## src/rtl/platform_pkg.sv

```systemverilog
// -----------------------------------------------------------------------------
// platform_pkg -- shared platform constants and UART receiver state encoding.
//
// Contents:
//   CLKS_PER_BAUD    default clock cycles per UART bit (>= 4)
//   UART_DATA_BITS   data bits per UART frame
//   uart_rx_state_t  receiver FSM states
//
// Optional feature macro: UART_RX_PARITY_EN adds the PARITY state.
// -----------------------------------------------------------------------------
package platform_pkg;

  localparam int unsigned CLKS_PER_BAUD  = 16;
  localparam int unsigned UART_DATA_BITS = 8;

  typedef enum logic [2:0] {
    IDLE,
    START,
    DATA,
`ifdef UART_RX_PARITY_EN
    PARITY,
`endif
    STOP,
    WAIT_HIGH
  } uart_rx_state_t;

endpackage : platform_pkg

```

## src/rtl/sync_fifo.sv

```systemverilog
// -----------------------------------------------------------------------------
// sync_fifo -- single-clock FIFO, 2**DEPTH_POT entries of WIDTH bits.
//
// Ports:
//   clk_i, rstn_i  clock, asynchronous active-low reset
//   push_i/data_i  write request and data; accepted when not full or when a
//                  pop happens in the same cycle
//   pop_i          read request; ignored when empty
//   data_o         head entry (0 while empty)
//   full_o/empty_o occupancy flags
//   level_o        number of stored entries
// -----------------------------------------------------------------------------
module sync_fifo #(
  parameter int unsigned WIDTH     = 8,
  parameter int unsigned DEPTH_POT = 4
) (
  input  logic                 clk_i,
  input  logic                 rstn_i,
  input  logic                 push_i,
  input  logic [WIDTH-1:0]     data_i,
  input  logic                 pop_i,
  output logic [WIDTH-1:0]     data_o,
  output logic                 full_o,
  output logic                 empty_o,
  output logic [DEPTH_POT:0]   level_o
);

  localparam int unsigned DEPTH = 2 ** DEPTH_POT;

  logic [WIDTH-1:0]     mem_q [DEPTH];
  logic [DEPTH_POT-1:0] wr_ptr_q;
  logic [DEPTH_POT-1:0] rd_ptr_q;
  logic [DEPTH_POT:0]   level_q;
  logic                 do_push;
  logic                 do_pop;

  assign empty_o = (level_q == '0);
  assign full_o  = (level_q == (DEPTH_POT+1)'(DEPTH));
  assign level_o = level_q;
  assign do_pop  = pop_i && !empty_o;
  // A pop frees the head slot in the same cycle, so a full FIFO can still
  // take a push when it is also being popped.
  assign do_push = push_i && (!full_o || do_pop);
  assign data_o  = empty_o ? '0 : mem_q[rd_ptr_q];

  // NOTE: storage has no reset; only pointers and level define what is valid,
  // and data_o is masked while empty so stale contents never leak out.
  always_ff @(posedge clk_i) begin
    if (do_push) mem_q[wr_ptr_q] <= data_i;
  end

  // NOTE: sequential state uses non-blocking assignments so every flop
  // samples the pre-edge values regardless of statement order.
  always_ff @(posedge clk_i or negedge rstn_i) begin
    if (!rstn_i) begin
      wr_ptr_q <= '0;
      rd_ptr_q <= '0;
      level_q  <= '0;
    end else begin
      // Pointers are exactly DEPTH_POT bits wide and wrap naturally.
      if (do_push) wr_ptr_q <= wr_ptr_q + 1'b1;
      if (do_pop)  rd_ptr_q <= rd_ptr_q + 1'b1;
      if (do_push && !do_pop)      level_q <= level_q + 1'b1;
      else if (do_pop && !do_push) level_q <= level_q - 1'b1;
    end
  end

endmodule : sync_fifo

```

## src/rtl/uart_rx_fifo.sv

```systemverilog
// -----------------------------------------------------------------------------
// uart_rx_fifo -- 8N1 UART receiver feeding a byte FIFO.
//
// Ports:
//   clk_i        sole clock (posedge)
//   rstn_i       asynchronous active-low reset
//   uart_rx_i    serial line, idle high, asynchronous to clk_i
//   valid_o      FIFO non-empty; data_o holds the oldest byte
//   data_o       head-of-FIFO byte
//   ready_i      consumer pop, effective when valid_o is high
//   level_o      bytes currently stored
//   busy_o       receiver not in IDLE
//   frame_err_o  one-cycle pulse on bad stop bit (or parity mismatch)
//   overrun_o    one-cycle pulse when a good byte is dropped on a full FIFO
//
// Optional feature macro: UART_RX_PARITY_EN -- one even-parity bit after the
// data bits; a mismatch is reported as a frame error and the byte dropped.
// -----------------------------------------------------------------------------
module uart_rx_fifo #(
  parameter int unsigned CLKS_PER_BAUD  = platform_pkg::CLKS_PER_BAUD,
  parameter int unsigned FIFO_DEPTH_POT = 4
) (
  input  logic                    clk_i,
  input  logic                    rstn_i,
  input  logic                    uart_rx_i,
  output logic                    valid_o,
  output logic [7:0]              data_o,
  input  logic                    ready_i,
  output logic [FIFO_DEPTH_POT:0] level_o,
  output logic                    busy_o,
  output logic                    frame_err_o,
  output logic                    overrun_o
);

  import platform_pkg::*;

  localparam int unsigned CNT_W = $clog2(CLKS_PER_BAUD);
  localparam logic [CNT_W-1:0] BAUD_MAX = CNT_W'(CLKS_PER_BAUD - 1);
  // Start bit is re-checked half a bit in, which aligns data samples to mid-bit.
  localparam logic [CNT_W-1:0] HALF_MAX = CNT_W'(CLKS_PER_BAUD / 2 - 1);
  localparam logic [2:0]       LAST_BIT = 3'(UART_DATA_BITS - 1);

  logic [1:0]                sync_q;
  logic                      rx_s;
  uart_rx_state_t            state_q;
  logic [CNT_W-1:0]          cnt_q;
  logic [2:0]                bit_idx_q;
  logic [UART_DATA_BITS-1:0] shift_q;
  logic                      frame_err_q;
  logic                      overrun_q;
  logic                      baud_tick;
  logic                      push;
  logic                      fifo_full;
  logic                      fifo_empty;
`ifdef UART_RX_PARITY_EN
  logic                      par_err_q;
`endif

  // Two-flop synchronizer; resets to the idle level so no false start bit.
  always_ff @(posedge clk_i or negedge rstn_i) begin
    if (!rstn_i) sync_q <= 2'b11;
    else         sync_q <= {sync_q[0], uart_rx_i};
  end
  assign rx_s = sync_q[1];

  assign baud_tick = (cnt_q == BAUD_MAX);

  // Push is decoded combinationally on the stop-sample cycle so the byte is
  // visible at the FIFO output on the very next cycle.
`ifdef UART_RX_PARITY_EN
  assign push = (state_q == STOP) && baud_tick && rx_s && !par_err_q;
`else
  assign push = (state_q == STOP) && baud_tick && rx_s;
`endif

  always_ff @(posedge clk_i or negedge rstn_i) begin
    if (!rstn_i) begin
      state_q     <= IDLE;
      cnt_q       <= '0;
      bit_idx_q   <= '0;
      shift_q     <= '0;
      frame_err_q <= 1'b0;
`ifdef UART_RX_PARITY_EN
      par_err_q   <= 1'b0;
`endif
    end else begin
      frame_err_q <= 1'b0;
      case (state_q)
        IDLE: begin
          cnt_q     <= '0;
          bit_idx_q <= '0;
          if (!rx_s) state_q <= START;
        end
        START: begin
          if (cnt_q == HALF_MAX) begin
            cnt_q   <= '0;
            state_q <= rx_s ? IDLE : DATA;
          end else begin
            cnt_q <= cnt_q + 1'b1;
          end
        end
        DATA: begin
          if (baud_tick) begin
            cnt_q     <= '0;
            shift_q   <= {rx_s, shift_q[UART_DATA_BITS-1:1]};
            bit_idx_q <= bit_idx_q + 1'b1;
`ifdef UART_RX_PARITY_EN
            if (bit_idx_q == LAST_BIT) state_q <= PARITY;
`else
            if (bit_idx_q == LAST_BIT) state_q <= STOP;
`endif
          end else begin
            cnt_q <= cnt_q + 1'b1;
          end
        end
`ifdef UART_RX_PARITY_EN
        PARITY: begin
          if (baud_tick) begin
            cnt_q     <= '0;
            par_err_q <= rx_s ^ (^shift_q);
            state_q   <= STOP;
          end else begin
            cnt_q <= cnt_q + 1'b1;
          end
        end
`endif
        STOP: begin
          if (baud_tick) begin
            cnt_q <= '0;
            if (!rx_s) begin
              frame_err_q <= 1'b1;
              state_q     <= WAIT_HIGH;
            end else begin
`ifdef UART_RX_PARITY_EN
              frame_err_q <= par_err_q;
`endif
              state_q <= IDLE;
            end
          end else begin
            cnt_q <= cnt_q + 1'b1;
          end
        end
        // A held-low line (break) reports one error, then waits for idle.
        WAIT_HIGH: if (rx_s) state_q <= IDLE;
        default:   state_q <= IDLE;
      endcase
    end
  end

  always_ff @(posedge clk_i or negedge rstn_i) begin
    if (!rstn_i) overrun_q <= 1'b0;
    else         overrun_q <= push && fifo_full && !ready_i;
  end

  sync_fifo #(
    .WIDTH    (UART_DATA_BITS),
    .DEPTH_POT(FIFO_DEPTH_POT)
  ) u_fifo (
    .clk_i  (clk_i),
    .rstn_i (rstn_i),
    .push_i (push),
    .data_i (shift_q),
    .pop_i  (ready_i),
    .data_o (data_o),
    .full_o (fifo_full),
    .empty_o(fifo_empty),
    .level_o(level_o)
  );

  assign valid_o     = !fifo_empty;
  assign busy_o      = (state_q != IDLE);
  assign frame_err_o = frame_err_q;
  assign overrun_o   = overrun_q;

endmodule : uart_rx_fifo

```

## config.mk

```make
export PLATFORM = asap7
export DESIGN_NAME = uart_rx_fifo
export DESIGN_NICKNAME = d
export VERILOG_FILES = /design/src/rtl/platform_pkg.sv /design/src/rtl/sync_fifo.sv /design/src/rtl/uart_rx_fifo.sv
export SDC_FILE = /design/constraint.sdc
export NUM_CORES = 1
export LEC_CHECK = 0
export BUFFER_PORTS_ARGS = -buffer_cell BUFx2_ASAP7_75t_R
export CORE_AREA = 1.5 1.5 16.3 16.5
export CORNER = TC
export CTS_BUF_LIST = BUFx16f_ASAP7_75t_R
export CTS_CLUSTER_DIAMETER = 25
export CTS_CLUSTER_SIZE = 12
export DETAILED_ROUTE_END_ITERATION = 10
export DIE_AREA = 0 0 17.8 18
export PLACE_DENSITY = 0.77
export SLEW_MARGIN = 20
export SYNTH_ARGS = -nofsm -noshare
export SYNTH_HDL_FRONTEND = slang
export SYNTH_SLANG_ARGS = --single-unit
```

## constraint.sdc

```tcl
# times in ps, capacitances in fF
create_clock -name clk_i -period 470 [get_ports clk_i]
set_input_delay 0 -clock clk_i [delete_from_list [all_inputs] [get_ports clk_i]]
set_output_delay 0 -clock clk_i [all_outputs]
set_load 1 [all_outputs]
```

## asap7_excerpts/config.mk

```make
# From asap7/config.mk (excerpt)
# The design's config.mk overrides what is set with ?=.
export DONT_USE_CELLS          = *x1p*_ASAP7* *xp*_ASAP7*
export DONT_USE_CELLS          += SDF* ICG*
export IO_PLACER_H             ?= M4
export IO_PLACER_V             ?= M5
export MIN_ROUTING_LAYER       ?= M2
export MIN_CLK_ROUTING_LAYER   ?= M4
export MAX_ROUTING_LAYER       ?= M7
```

## asap7_excerpts/tech.lef

```lef
# From asap7/lef/asap7_tech_1x_201209.lef (excerpt)
LAYER M1
  TYPE ROUTING ;
  DIRECTION VERTICAL ;
  PITCH 0.036 ;
  WIDTH 0.018 ;
END M1
LAYER M2
  TYPE ROUTING ;
  DIRECTION HORIZONTAL ;
  WIDTH 0.018 ;
  PITCH 0.045 0.036 ;
END M2
LAYER M3
  TYPE ROUTING ;
  DIRECTION VERTICAL ;
  PITCH 0.036 ;
  WIDTH 0.018 ;
END M3
LAYER M4
  TYPE ROUTING ;
  DIRECTION HORIZONTAL ;
  PITCH 0.048 ;
  WIDTH 0.024 ;
END M4
LAYER M5
  TYPE ROUTING ;
  DIRECTION VERTICAL ;
  PITCH 0.048 ;
  WIDTH 0.024 ;
END M5
LAYER M6
  TYPE ROUTING ;
  DIRECTION HORIZONTAL ;
  PITCH 0.064 ;
  WIDTH 0.032 ;
END M6
LAYER M7
  TYPE ROUTING ;
  DIRECTION VERTICAL ;
  PITCH 0.064 ;
  WIDTH 0.032 ;
  TYPE ROUTING ;
  DIRECTION VERTICAL ;
END M7
# From asap7/lef/asap7sc7p5t_28_R_1x_220121a.lef (excerpt)
SITE asap7sc7p5t
  CLASS CORE ;
  SIZE 0.054 BY 0.270 ;
END asap7sc7p5t
```

## asap7_excerpts/setRC.tcl

```tcl
# From asap7/setRC.tcl (excerpt)
# Resistance in kohm and capacitance in fF, per um of wire. Final timing uses extracted values instead.
set_layer_rc -layer M2 -resistance 4.62311E-02 -capacitance 1.84542E-01
set_layer_rc -layer M3 -resistance 3.63251E-02 -capacitance 1.53955E-01
set_layer_rc -layer M4 -resistance 2.03083E-02 -capacitance 1.89434E-01
set_layer_rc -layer M5 -resistance 1.93005E-02 -capacitance 1.71593E-01
set_layer_rc -layer M6 -resistance 1.18619E-02 -capacitance 1.76146E-01
set_layer_rc -layer M7 -resistance 1.25311E-02 -capacitance 1.47030E-01
set_wire_rc -signal -resistance 3.23151E-02 -capacitance 1.73323E-01
set_wire_rc -clock -resistance 5.13971E-02 -capacitance 1.44549E-01
```

## asap7_excerpts/cells.lib

```liberty
/* Parts of the Liberty data used for synthesis and timing (excerpt, values as in the source). It
   holds, for a selection of cell families, the type with the most total area after synthesis of the
   first run. Some cells of the worst setup path after layout of the first run are included. Delay
   tables are given for some arcs of that path, cut to the rows and columns near its slews and
   loads. Where several tables fit an arc's edges, the slowest sets its delay; tables that set no
   delay on this path are left out. All files have the units and conditions of the first. Other
   cells, attributes and tables are omitted. */
/* asap7/lib/NLDM/asap7sc7p5t_OA_RVT_TT_nldm_211120.lib.gz */
library (asap7sc7p5t_OA_RVT_TT_nldm_211120) {
  delay_model : table_lookup;
  capacitive_load_unit (1,ff);
  leakage_power_unit : "1pW";
  time_unit : "1ps";
  voltage_unit : "1V";
  input_threshold_pct_fall : 50;
  input_threshold_pct_rise : 50;
  nom_temperature : 25;
  nom_voltage : 0.7;
  output_threshold_pct_fall : 50;
  output_threshold_pct_rise : 50;
  slew_lower_threshold_pct_fall : 10;
  slew_lower_threshold_pct_rise : 10;
  slew_upper_threshold_pct_fall : 90;
  slew_upper_threshold_pct_rise : 90;
  operating_conditions (PVT_0P7V_25C) {
    process : 1;
    temperature : 25;
    voltage : 0.7;
  }
  lu_table_template (delay_template_7x7_x1) {
    variable_1 : input_net_transition;
    variable_2 : total_output_net_capacitance;
  }
  cell (OA21x2_ASAP7_75t_R) {
    area : 0.10206;
    leakage_power () {
      value : 177.822;
    }
    pin (Y) {
      direction : output;
      function : "(A1 * B) + (A2 * B)";
      max_capacitance : 92.16;
      timing () {
        related_pin : "B";
        timing_sense : positive_unate;
        timing_type : combinational;
        when : "(A1 * !A2)";
        cell_rise (delay_template_7x7_x1) {
          index_1 ("10, 20, 40, 80");
          index_2 ("1.44, 2.88, 5.76");
          values ( \
            "22.9436, 26.6196, 33.0126", \
            "25.2324, 28.9025, 35.2839", \
            "29.2952, 33.0099, 39.4472", \
            "35.3927, 39.2085, 45.718" \
          );
        }
      }
    }
    pin (A1) {
      direction : input;
      capacitance : 0.554684;
    }
    pin (A2) {
      direction : input;
      capacitance : 0.584891;
    }
    pin (B) {
      direction : input;
      capacitance : 0.572654;
    }
  }
}
/* asap7/lib/NLDM/asap7sc7p5t_SEQ_RVT_TT_nldm_220123.lib */
library (asap7sc7p5t_SEQ_RVT_TT_nldm_220123) {
  lu_table_template (delay_template_7x7) {
    variable_1 : input_net_transition;
    variable_2 : total_output_net_capacitance;
  }
  cell (DFFASRHQNx1_ASAP7_75t_R) {
    area : 0.37908;
    pin (QN) {
      direction : output;
      function : "IQN";
      max_capacitance : 46.08;
      timing () {
        related_pin : "CLK";
        timing_sense : non_unate;
        timing_type : rising_edge;
        cell_fall (delay_template_7x7) {
          index_1 ("10, 20");
          index_2 ("2.88, 5.76");
          values ( \
            "68.9454, 82.3745", \
            "72.3062, 85.7377" \
          );
        }
      }
    }
    pin (CLK) {
      direction : input;
      capacitance : 0.462899;
    }
    pin (D) {
      direction : input;
      capacitance : 0.561679;
    }
    pin (RESETN) {
      direction : input;
      capacitance : 0.73979;
    }
    pin (SETN) {
      direction : input;
      capacitance : 1.07945;
    }
    ff (IQN,IQNN) {
      clear : "!SETN";
      clocked_on : "CLK";
      next_state : "!D";
      preset : "!RESETN";
    }
  }
  cell (DFFHQNx1_ASAP7_75t_R) {
    area : 0.2916;
    leakage_power () {
      value : 229.737;
    }
    pin (QN) {
      direction : output;
      function : "IQN";
      max_capacitance : 46.08;
    }
    pin (CLK) {
      direction : input;
      capacitance : 0.474736;
    }
    pin (D) {
      direction : input;
      capacitance : 0.558822;
    }
    ff (IQN,IQNN) {
      clocked_on : "CLK";
      next_state : "!D";
    }
  }
}
/* asap7/lib/NLDM/asap7sc7p5t_SIMPLE_RVT_TT_nldm_211120.lib.gz */
library (asap7sc7p5t_SIMPLE_RVT_TT_nldm_211120) {
  lu_table_template (delay_template_7x7_x1) {
    variable_1 : input_net_transition;
    variable_2 : total_output_net_capacitance;
  }
  cell (AND2x2_ASAP7_75t_R) {
    area : 0.08748;
    leakage_power () {
      value : 149.786;
    }
    pin (Y) {
      direction : output;
      function : "(A * B)";
      max_capacitance : 92.16;
    }
    pin (A) {
      direction : input;
      capacitance : 0.483326;
    }
    pin (B) {
      direction : input;
      capacitance : 0.526322;
    }
  }
  cell (NAND2x1_ASAP7_75t_R) {
    area : 0.08748;
    leakage_power () {
      value : 91.2355;
    }
    pin (Y) {
      direction : output;
      function : "(!A) + (!B)";
      max_capacitance : 46.08;
      timing () {
        related_pin : "B";
        timing_sense : negative_unate;
        timing_type : combinational;
        cell_rise (delay_template_7x7_x1) {
          index_1 ("80, 160");
          index_2 ("0.72, 1.44");
          values ( \
            "24.1527, 30.6965", \
            "33.4962, 42.2914" \
          );
        }
      }
    }
    pin (A) {
      direction : input;
      capacitance : 0.990183;
    }
    pin (B) {
      direction : input;
      capacitance : 0.990331;
    }
  }
  cell (OR5x1_ASAP7_75t_R) {
    area : 0.11664;
    pin (Y) {
      direction : output;
      function : "(A) + (B) + (C) + (D) + (E)";
      max_capacitance : 46.08;
      timing () {
        related_pin : "E";
        timing_sense : positive_unate;
        timing_type : combinational;
        cell_fall (delay_template_7x7_x1) {
          index_1 ("5, 10, 20, 40");
          index_2 ("0.72, 1.44, 2.88");
          values ( \
            "45.4282, 49.9858, 57.2298", \
            "46.5301, 51.051, 58.3369", \
            "48.4148, 52.9409, 60.2208", \
            "51.6454, 56.1852, 63.4548" \
          );
        }
      }
    }
    pin (A) {
      direction : input;
      capacitance : 0.516661;
    }
    pin (B) {
      direction : input;
      capacitance : 0.469667;
    }
    pin (C) {
      direction : input;
      capacitance : 0.468006;
    }
    pin (D) {
      direction : input;
      capacitance : 0.468636;
    }
    pin (E) {
      direction : input;
      capacitance : 0.505944;
    }
  }
}
```

-- Use of the excerpt's cells after synthesis of the first run
- instances and area (library cell ; count ; area (um2)):
    DFFHQNx1 ; 128 ; 37.325
    OA21x2 ; 156 ; 15.921
    NAND2x1 ; 177 ; 15.484
    DFFASRHQNx1 ; 35 ; 13.268
    AND2x2 ; 43 ; 3.762
    OR5x1 ; 6 ; 0.700
    other types (25) ; 328 ; 30.968
    total ; 873 ; 117.427

-- Cell delays on the worst setup path of the routed design of the first run
Extracted parasitics: loads include the wires, and delays are computed at the effective capacitance, not at the whole load.
- kind: flip-flop to flip-flop
- launch clock arrival: 62.5 ps
- arc by arc (library cell ; arc ; edge in and out ; input wire delay (ps) ; input slew (ps) ; fanout ; load (fF) ; arc delay (ps)):
    DFFASRHQNx1 ; CLK -> QN ; rise -> fall ; 0.0 ; 12.9 ; 6 ; 5.75 ; 83.1
    OR4x1 ; D -> Y ; fall -> fall ; 0.3 ; 57.6 ; 2 ; 1.32 ; 48.5
    OR5x1 ; E -> Y ; fall -> fall ; 0.1 ; 18.8 ; 2 ; 1.36 ; 52.1
    BUFx3 ; A -> Y ; fall -> fall ; 0.1 ; 21.6 ; 18 ; 12.76 ; 34.7
    OR5x1 ; D -> Y ; fall -> fall ; 3.5 ; 37.5 ; 16 ; 15.29 ; 105.6
    NAND2x1 ; B -> Y ; fall -> rise ; 4.7 ; 121.6 ; 1 ; 0.81 ; 29.9
    OA21x2 ; B -> Y ; rise -> rise ; 0.1 ; 32.0 ; 1 ; 0.72 ; 25.8
- data arrival time: 451.1 ps
- required time: 515.3 ps
- slack: 64.2 ps

==> results of run 1 <==
==> worst max-delay path: stages, from the launching register on <==
cell and delay [ps]:
DFFASRHQNx1 83, OR4x1 48, OR5x1 52, BUFx3 35
OR5x1 106, NAND2x1 30, OA21x2 26
==> final cells by class <==
| type | count | share of cell area |
|---|---|---|
| clock inverter | 12 | 0.009110 |
| multi-input combinational | 571 | 0.4478 |
| tap | 110 | 0.02569 |
| clock buffer | 20 | 0.05139 |
| tie | 35 | 0.01226 |
| sequential | 163 | 0.4053 |
| timing repair buffer | 42 | 0.02640 |
| inverter | 63 | 0.02207 |
==> path summary, 6_finish.rpt <==
kind	start	endpoint	slack (ps)	cells after the start
max in group asynchronous	rstn_i	u_fifo.rd_ptr_q[2]$_DFFE_PN0P_	389	6
hold reg to reg	sync_q[0]$_DFF_PN1_	sync_q[1]$_DFF_PN1_	45	1
setup reg to reg	cnt_q[0]$_DFFE_PN0P_	u_fifo.mem_q[11][3]$_DFFE_PP_	64	6
hold / removal	rstn_i	sync_q[1]$_DFF_PN1_	6	6
setup / recovery	cnt_q[0]$_DFFE_PN0P_	u_fifo.mem_q[11][3]$_DFFE_PP_	64	6
min in group clk_i	uart_rx_i	sync_q[0]$_DFF_PN1_	6	5
==> through the flow <==
stage / cell area (um2) / hold slack (ps) / worst slack (ps) / power [mW] / instances
3_3_place_gp: 116.6 / 5.460 / 73.15 / 1.051 / 974
4_1_cts: 124.8 / 3.691 / 69.36 / 1.532 / 1016
3_5_place_dp: 116.6 / 5.732 / 71.32 / 1.053 / 974
5_1_grt: 124.8 / 7.083 / 54.50 / 1.573 / 1016
6_report: 124.8 / 5.967 / 64.20 / 1.530 / 1016
2_1_floorplan: 118.9 / -26.67 / 57.91 / 0.9597 / 907
==> routing by layer <==
metal / up-vias / share of wire
M1: 2917 / -
M2: 4252 / 0.41
M3: 342 / 0.49
M4: 28 / 0.082
M5: 0 / 0.012
M6: 0 / 0
M7: - / 0
==> report_power, final <==
part	switching, mW	internal (mW)	leakage [nW]
sequential	0.0426	0.431	33.5
combinational	0.287	0.284	68.9
clock	0.184	0.300	11.2
total	0.514	1.02	114
==> registers in the layout (all words and copies together), names as in the netlist <==
signal / count
bit_idx_q: 3
frame_err_o: 1
sync_q: 2
u_fifo.wr_ptr_q: 4
u_fifo.level_o: 5
cnt_q: 4
u_fifo.rd_ptr_q: 4
u_fifo.mem_q: 128
shift_q: 8
overrun_o: 1
state_q: 3
==> logic make-up after synthesis <==
logic type,after synthesis
simple gates,292
xor+xnor,9
fa+ha+maj,2
compound gates,268
other cells,1
buf+inv,138
flops,163
==> Yosys cell counts <==
master	n	area (um2)
NAND2x1	177	15.48
OA21x2	156	15.92
DFFHQNx1	128	37.32
INVx1	63	2.756
AND2x2	43	3.762
AO21x1	43	3.762
BUFx2	40	2.916
DFFASRHQNx1	35	13.27
OA211x2	28	3.266
OAI21x1	21	2.449
OR3x1	19	1.662
OR4x1	16	1.633
BUFx3	14	1.225
BUFx6f	13	1.895
AND3x1	10	0.8748
AO32x1	10	1.166
NOR2x1	9	0.7873
XNOR2x2	9	1.443
BUFx12f	8	2.100
AOI22x1	6	0.8748
OR5x1	6	0.6998
AND4x1	5	0.5103
OR2x2	4	0.3499
AND5x1	2	0.2333
AO22x1	2	0.2624
AOI21x1	1	0.1166
FAx1	1	0.2041
MAJx2	1	0.1312
NOR3x1	1	0.1604
OA22x2	1	0.1458
TIEHIx1	1	0.04374
==> timing repair <==
action | 4_1_cts | 5_1_grt
hold buffers | 10 | 0
endpoints found under the setup margin | 0 | 0
endpoints found under the hold margin | 36 | 0
setup buffers | 0 | 0
==> flow_summary.ini, run 1 <==
[timing]
finClkSkew_ps = 10.10
layout_min_cycle_time_ps = 405.8
tightest_slew_ps = 156.7
rsz0062_at_grt = no
fin_tns_setup_ps = 0
setup_viol = 0
slew_violations = 0
clock.fmax_mhz = 2464
slew-limit-headroom = 0.5104
hold_viol_final = 0
min_period_over_period = 0.8634

[cells_and_area]
final_common_cell = NAND2x1
multi_input_area_um2 = 55.90
mostFrequentLayoutCells = 177 x NAND2x1, 156 x OA21x2, 128 x DFFHQNx1
num-nets-final = 898
seqCellArea_um2 = 50.59
syn_to_final_growth_pct = 6.308
antenna_cells = 0
finish.utilization = 0.5702
fillers = 1075
final_layout_size_suffix_gt1_frac = 0.3455

[placed_design]
gp_congestion = 0.5600
portBuffers = 20
hpwlAfterDp_mm = 1.325

[drt]
routed_wirelength_mm = 2.070
drc = 0
wl_m4_um = 169
m2_length_um = 857
dr.pass1.iters = 3
drt-initial-drc-count = 195
ant_nets = 0
m3WireLength_mm = 1.018
via_count = 7539
wire_per_inst_um = 2.037
viasPerCell = 7.420

[clock_network]
numCtsBuffers = 17
cts-resized-gates = 0
clk_latency_ps = 63
clk_pin_slew_worst_paths_ps = 14
cts_tree = built
clockBufferDepth = 2
clock_sinks = 163
root_buffer = BUFx16f
htreeDepth = 4

[status]
outcome = finished clean

[synth]
synth-xor-area-share = 0.01229
synthAdderAreaFrac = 0.002856
synth_comb_area_leader = compound AO/OA/AOI/OAI gates
synth_seq_area_share = 0.4308
synth_cells = 873
synth_cell_types = 31
ys_ff_latch = 163
yosys.area_share.simple = 0.2227
yosys_warnings = 1
syn-cell-area_um2 = 117.4
synth_compound_area_frac = 0.2381
avgSynthCellArea_um2 = 0.1345

[die]
coreArea_um2 = 218.9
fp.dieW_um = 17.80
fp.dieH_um = 18
ioPinCount = 21
rows = 55
initial_utilization = 0.5364
die_area_um2 = 320.4

[grt]
grt_pass1_vias = 6706
use_m2 = 0.1940
grt_usage = 0.07982
grt_pass1_wl_mm = 3.381
grt_use_m4 = 0.01903
grt_max_degree = 41
grt_busiest_layer = M2
overflow = 0
grtUsagem3 = 0.1595

[critical_path]
cp.required_ps = 515
path_max_fanout = 18
start_kind = flip-flop
path_class = reg2reg
worstPathArrival_ps = 451
end_kind = flip-flop

[power_and_ir_drop]
p_leak_nw = 113.6
irDropWorstVdd_mv = 5.824
power_density_nw_per_um2 = 12250

[job]
maxCapViolCount = 0

[worst_hold_path]
hold_class = in2async
(Power assumes the default switching activity.)
==> inputs of run 2 (changes only) <==
--- a/config.mk
+++ b/config.mk
@@ -8,7 +8,6 @@
 export BUFFER_PORTS_ARGS = -buffer_cell BUFx2_ASAP7_75t_R
 export CORE_AREA = 1.5 1.5 16.3 16.5
 export CORNER = TC
-export CTS_BUF_LIST = BUFx16f_ASAP7_75t_R
 export CTS_CLUSTER_DIAMETER = 25
 export CTS_CLUSTER_SIZE = 12
 export DETAILED_ROUTE_END_ITERATION = 10
==> run 2 against run 1 <==
  * Global-route usage hardly changed
  * Final area shrank 1.2%
  * Flip-flop and latch count unchanged
  * Count of clock-buffer cells in the layout increased by 4
  * Critical path depth grew 1
  * Register-to-register slack barely moved
  * Combinational power hardly changed
  * Maximum frequency shrank 2.4%
  * Core utilization fell by 0.66 points
  * Non-clock buffer count grew 2
  * Largest power group unchanged
  * Cell count grew 0.20%
  * First-iteration DRC count is 37% lower
==> flow_summary.ini, run 2 (synthesis results as in run 1) <==
[placed_design]
portBuffers = 20
gp_congestion = 0.5600
hpwlAfterDp_mm = 1.325

[clock_network]
cts_tree = built
root_buffer = BUFx4
clock_sinks = 163
clockBufferDepth = 2
post-cts-setup-buffers = 0
hold_buffers = 12
cts-resized-gates = 0
clk_latency_ps = 86
numCtsBuffers = 17
htreeDepth = 4
clk_pin_slew_worst_paths_ps = 17

[cells_and_area]
largest_reg_flops = 128
fillers = 1083
finish.utilization = 0.5636
antenna_cells = 0
final_layout_size_suffix_gt1_frac = 0.3502
syn_to_final_growth_pct = 5.079
top_register = u_fifo.mem_q
num-nets-final = 900
mostFrequentLayoutCells = 177 x NAND2x1, 156 x OA21x2, 128 x DFFHQNx1
final_common_cell = NAND2x1

[grt]
grt_pass1_wl_mm = 3.353
overflow = 0
grt_pass1_vias = 6687
grt_max_degree = 41
grt_usage = 0.07953

[timing]
slew_violations = 0
hold_viol_final = 0
layout_min_cycle_time_ps = 415.8
tightest_slew_ps = 159.1
finClkSkew_ps = 6.497
min_period_over_period = 0.8847
rsz0062_at_grt = no
slew-limit-headroom = 0.5027
setup_viol = 0
clock.fmax_mhz = 2405
fin_tns_setup_ps = 0

[die]
initial_utilization = 0.5364
coreArea_um2 = 218.9
ioPinCount = 21
fp.dieH_um = 18
fp.dieW_um = 17.80
rows = 55
die_area_um2 = 320.4

[drt]
m2_length_um = 848
ant_nets = 0
via_count = 7442
routed_wirelength_mm = 2.046
viasPerCell = 7.310
wl_m4_um = 171
dr.pass1.iters = 4
drc = 0
wire_per_inst_um = 2.010
drt-initial-drc-count = 123
m3WireLength_um = 992

[critical_path]
timing.rr.end = u_fifo.mem_q[15][3]$_DFFE_PP_
reg2reg_setup_slack_ps = 65
end_kind = primary output
path_class = reg2out
r2r-start = cnt_q[0]$_DFFE_PN0P_
start_kind = flip-flop
worstPathArrival_ps = 416
path_max_fanout = 40
startpoint = u_fifo.rd_ptr_q[0]$_DFFE_PN0P_
cp.required_ps = 470
reg2reg_depth = 6

[status]
outcome = finished clean

[power_and_ir_drop]
switching_share = 0.3420
p_leak_nw = 110.9
p_sw_mw = 0.4909
p_clk_frac = 0.275
power_density_nw_per_um2 = 11630
pwr-share-seq = 0.328
pwr-share-comb = 0.397
irDropWorstVdd_mv = 4.479
p_int_mw = 0.9442

[job]
maxCapViolCount = 0

[worst_hold_path]
hold_class = in2async
## run 2: through the flow
step	setup WS, ps	power, mW	cells	hold WS, ps	cell area (um2)
3_3_place_gp	73.15	1.051	974	5.460	116.6
5_1_grt	40.24	1.482	1018	1.453	123.4
2_1_floorplan	57.91	0.9597	907	-26.67	118.9
6_report	54.20	1.435	1018	0.7643	123.4
4_1_cts	55.20	1.441	1018	0.7328	123.4
3_5_place_dp	71.32	1.053	974	5.732	116.6
## run 2: critical path, cell delays in order, from the launching register on
cell         delay, ps
DFFASRHQNx1        112
BUFx6f              52
AND2x2              34
AO21x1              24
AOI22x1             16
OA21x2              27
AO32x1              28
BUFx2               21
## run 2: power groups by stage
stage               Sequential, mW  Clock (mW)  Combinational, mW
floorplan                    0.462           0              0.498
global placement             0.484           0              0.567
detailed placement           0.484           0              0.569
CTS                          0.472       0.397              0.573
global route                 0.474       0.409              0.598
finish                       0.471       0.394              0.569
## run 2: how the worst max path moves through the flow
stage / endpoint / slack (ps)
2_1_floorplan: u_fifo.level_o[3]$_DFFE_PN0P_ / 58
6_report: data_o[2] / 54
4_1_cts: data_o[7] / 55
3_3_place_gp: u_fifo.level_o[3]$_DFFE_PN0P_ / 73
5_1_grt: data_o[2] / 40
3_5_place_dp: u_fifo.mem_q[15][0]$_DFFE_PP_ / 71
## run 2: final cells by class
class	instances	area [um2]	area share
well taps	110	3.208	0.02600
tie cells	35	1.531	0.01241
repair buffers	44	3.441	0.02789
clock inverters	8	0.9477	0.007680
inverters	63	2.756	0.02233
multi-input cells	571	55.90	0.4530
flip-flops and latches	163	50.59	0.4100
clock buffers	24	5.016	0.04065
## run 2: metal layers
metal	global-route usage	part of all wire	vias to the layer above
M4	0.01831	0.084	31
M2	0.1943	0.41	4140
M6	0	0.0020	0
M7	0	0	-
M5	0.01896	0.014	2
M1	-	-	2921
M3	0.1562	0.48	348
==> inputs of run 3 (changes only) <==
--- a/config.mk
+++ b/config.mk
@@ -5,13 +5,14 @@
 export SDC_FILE = /design/constraint.sdc
 export NUM_CORES = 1
 export LEC_CHECK = 0
+export ABC_AREA = 1
 export BUFFER_PORTS_ARGS = -buffer_cell BUFx2_ASAP7_75t_R
-export CORE_AREA = 1.5 1.5 16.3 16.5
+export CORE_AREA = 1.5 1.5 16 16.2
 export CORNER = TC
 export CTS_CLUSTER_DIAMETER = 25
 export CTS_CLUSTER_SIZE = 12
 export DETAILED_ROUTE_END_ITERATION = 10
-export DIE_AREA = 0 0 17.8 18
+export DIE_AREA = 0 0 17.5 17.7
 export PLACE_DENSITY = 0.77
 export SLEW_MARGIN = 20
 export SYNTH_ARGS = -nofsm -noshare
==> run 3 against run 2 <==
  * Register-to-register slack better by 12 ps
  * Combinational power shrank 6.0%
  * Power shrank 4.0%
  * Hold slack lost 0.68 ps
  * Die area fell by 3.3%
  * Cell count fell by 4.8%
  * Sequential share of layout area increased by 1.3 points
  * Critical endpoint is now data_o[7]
  * Largest cell class unchanged
==> flow_summary.ini, run 3 <==
[timing]
clock.fmax_mhz = 2350
finClkSkew_ps = 6.256
slew-limit-headroom = 0.4859
min_period_over_period = 0.9052
slew_violations = 0
rsz0062_at_grt = no
fin_tns_setup_ps = 0
layout_min_cycle_time_ps = 425.5
tightest_slew_ps = 164.5
hold_viol_final = 0
setup_viol = 0

[clock_network]
htreeDepth = 4
clk_pin_slew_worst_paths_ps = 16
clockBufferDepth = 2
clk_latency_ps = 87
numCtsBuffers = 17
root_buffer = BUFx4
cts_tree = built
clock_sinks = 163

[die]
rows = 54
die_area_um2 = 309.8
fp.dieW_um = 17.50
coreArea_um2 = 211.0
initial_utilization = 0.5350
fp.dieH_um = 17.70
ioPinCount = 21

[synth]
post-synth-top-count-cell = AO21x1
synth_cells = 816
syn-cell-area_um2 = 112.9
synthTopCellsByCount = 196 x AO21x1, 148 x NOR2x1, 128 x DFFHQNx1
synth_ff_type = DFFHQNx1
ys_async_sr_fraction = 0.2147
yosys_warnings = 1
yosysTopAreaCell = DFFHQNx1
synthTopCellsByArea = DFFHQNx1 33%, AO21x1 15%, DFFASRHQNx1 12%
synth_cell_types = 36
synth_top_cell_area_share = 0.3306
avgSynthCellArea_um2 = 0.1383
synth_seq_area_share = 0.4481
ys_ff_latch = 163

[grt]
grt_pass1_wl_mm = 3.319
grt_pass1_vias = 6431
overflow = 0
grt_usage = 0.08315
grt_max_degree = 51

[power_and_ir_drop]
p_int_mw = 0.9064
irDropWorstVdd_mv = 4.947
pwr-share-comb = 0.388
p_leak_nw = 98.87
power_density_nw_per_um2 = 11530
switching_share = 0.3421
p_clk_frac = 0.290
pwr-share-seq = 0.323
p_sw_mw = 0.4714

[cells_and_area]
top_register = u_fifo.mem_q
largest_reg_flops = 128
finish.utilization = 0.5665
final_layout_size_suffix_gt1_frac = 0.1916
final_common_cell = AO21x1
stdcell_count = 969
multi_input_area_um2 = 52.77
syn_to_final_growth_pct = 5.889
seqCellArea_um2 = 50.59
mostFrequentLayoutCells = 196 x AO21x1, 148 x NOR2x1, 128 x DFFHQNx1
antenna_cells = 0
fillers = 1029
num-nets-final = 853

[critical_path]
cp.required_ps = 470
worstPathArrival_ps = 425
end_kind = primary output
reg2reg_setup_slack_ps = 77
critPathMaxStageDelay_ps = 96
path_max_fanout = 27
crit_top_cell = BUFx3
start_kind = flip-flop
cp_slowest_cell = DFFASRHQNx1
path_class = reg2out
crit_chain = BUFx3 > INVx1 > BUFx3 > AO21x1 > AO221x1 > AOI21x1 > BUFx2

[drt]
ant_nets = 0
viasPerCell = 7.432
drc = 0
wire_per_inst_um = 2.173
drt-initial-drc-count = 254
dr.pass1.iters = 4
routed_wirelength_mm = 2.106
via_count = 7202

[placed_design]
hpwlAfterDp_mm = 1.333
gp_congestion = 0.5519
placedCellCount = 924
portBuffers = 20

[worst_hold_path]
hold_class = in2async

[status]
outcome = finished clean

[job]
maxCapViolCount = 0
run 3: cell type report:
| type | instances | area share |
|---|---|---|
| Clock inverter | 10 | 0.01159 |
| Inverter | 49 | 0.01854 |
| Timing Repair Buffer | 40 | 0.02573 |
| Clock buffer | 22 | 0.04037 |
| Tap cell | 108 | 0.02634 |
| Multi-Input combinational cell | 542 | 0.4414 |
| Tie cell | 35 | 0.01281 |
| Sequential cell | 163 | 0.4232 |
run 3: kinds of logic (layout without fill, tap and decap cells):
group,Yosys count,in the layout,share of synthesized area
buffers and inverters,110,121,0.08408
adders and majority gates,1,1,0.001808
DFF,163,163,0.4481
xor gates and xnor gates,7,7,0.009944
other,1,35,0.0003874
and+or+nand+nor,245,245,0.2064
AOI/OAI and AO/OA,289,289,0.2493
run 3: timing repair:
| item | 4_1_cts | 5_1_grt |
|---|---|---|
| setup buffers | 0 | 0 |
| resized for setup | 0 | 0 |
| hold endpoints to repair | 39 | 0 |
| hold buffers | 13 | 0 |
run 3: per-layer routing:
layer	vias up	GRT usage	wire length, um
M1	2796	-	-
M3	411	0.1580	1004
M2	3973	0.2138	863
M4	22	0.02285	219
M5	0	0.01262	19
M7	-	0	0
M6	0	0	0
run 3: final timing paths:
kind	from	end	cells past startpoint
worst max-delay path	u_fifo.rd_ptr_q[0]$_DFFE_PN0P_	data_o[7]	7
min in group clk_i	ready_i	u_fifo.rd_ptr_q[0]$_DFFE_PN0P_	5
worst max register to register	u_fifo.level_o[4]$_DFFE_PN0P_	u_fifo.mem_q[9][6]$_DFFE_PP_	9
worst min-delay path	rstn_i	u_fifo.level_o[2]$_DFFE_PN0P_	5
max in group asynchronous	rstn_i	sync_q[1]$_DFF_PN1_	5
worst min register to register	sync_q[0]$_DFF_PN1_	sync_q[1]$_DFF_PN1_	1
run 3: power by group through the flow:
stage	Sequential [mW]	Clock [mW]	Combinational [mW]
5_1_grt	0.445	0.413	0.559
3_3_place_gp	0.456	0	0.529
4_1_cts	0.445	0.400	0.534
2_1_floorplan	0.450	0	0.443
3_5_place_dp	0.457	0	0.531
6_report	0.444	0.399	0.535
run 3: worst max-delay path, delay by kind of cell (launching register included):
| family | cells | cell delay (ps) |
|---|---|---|
| AOI/OAI and AO/OA | 3 | 79 |
| DFF | 1 | 96 |
| buffers and inverters | 4 | 153 |
run 3: metrics by stage:
| stage | hold slack, ps | worst slack (ps) | total power, mW | cell area, um2 |
|---|---|---|---|---|
| after global placement | 5.436 | 96.88 | 0.9853 | 112.4 |
| after detailed placement | 5.500 | 93.69 | 0.9877 | 112.4 |
| after CTS | 2.725 | 47.29 | 1.379 | 119.5 |
| final | 0.08797 | 44.55 | 1.378 | 119.5 |
| after global routing | 4.295 | 30.94 | 1.418 | 119.5 |
| after floorplan | -26.67 | 130.2 | 0.8927 | 114.4 |
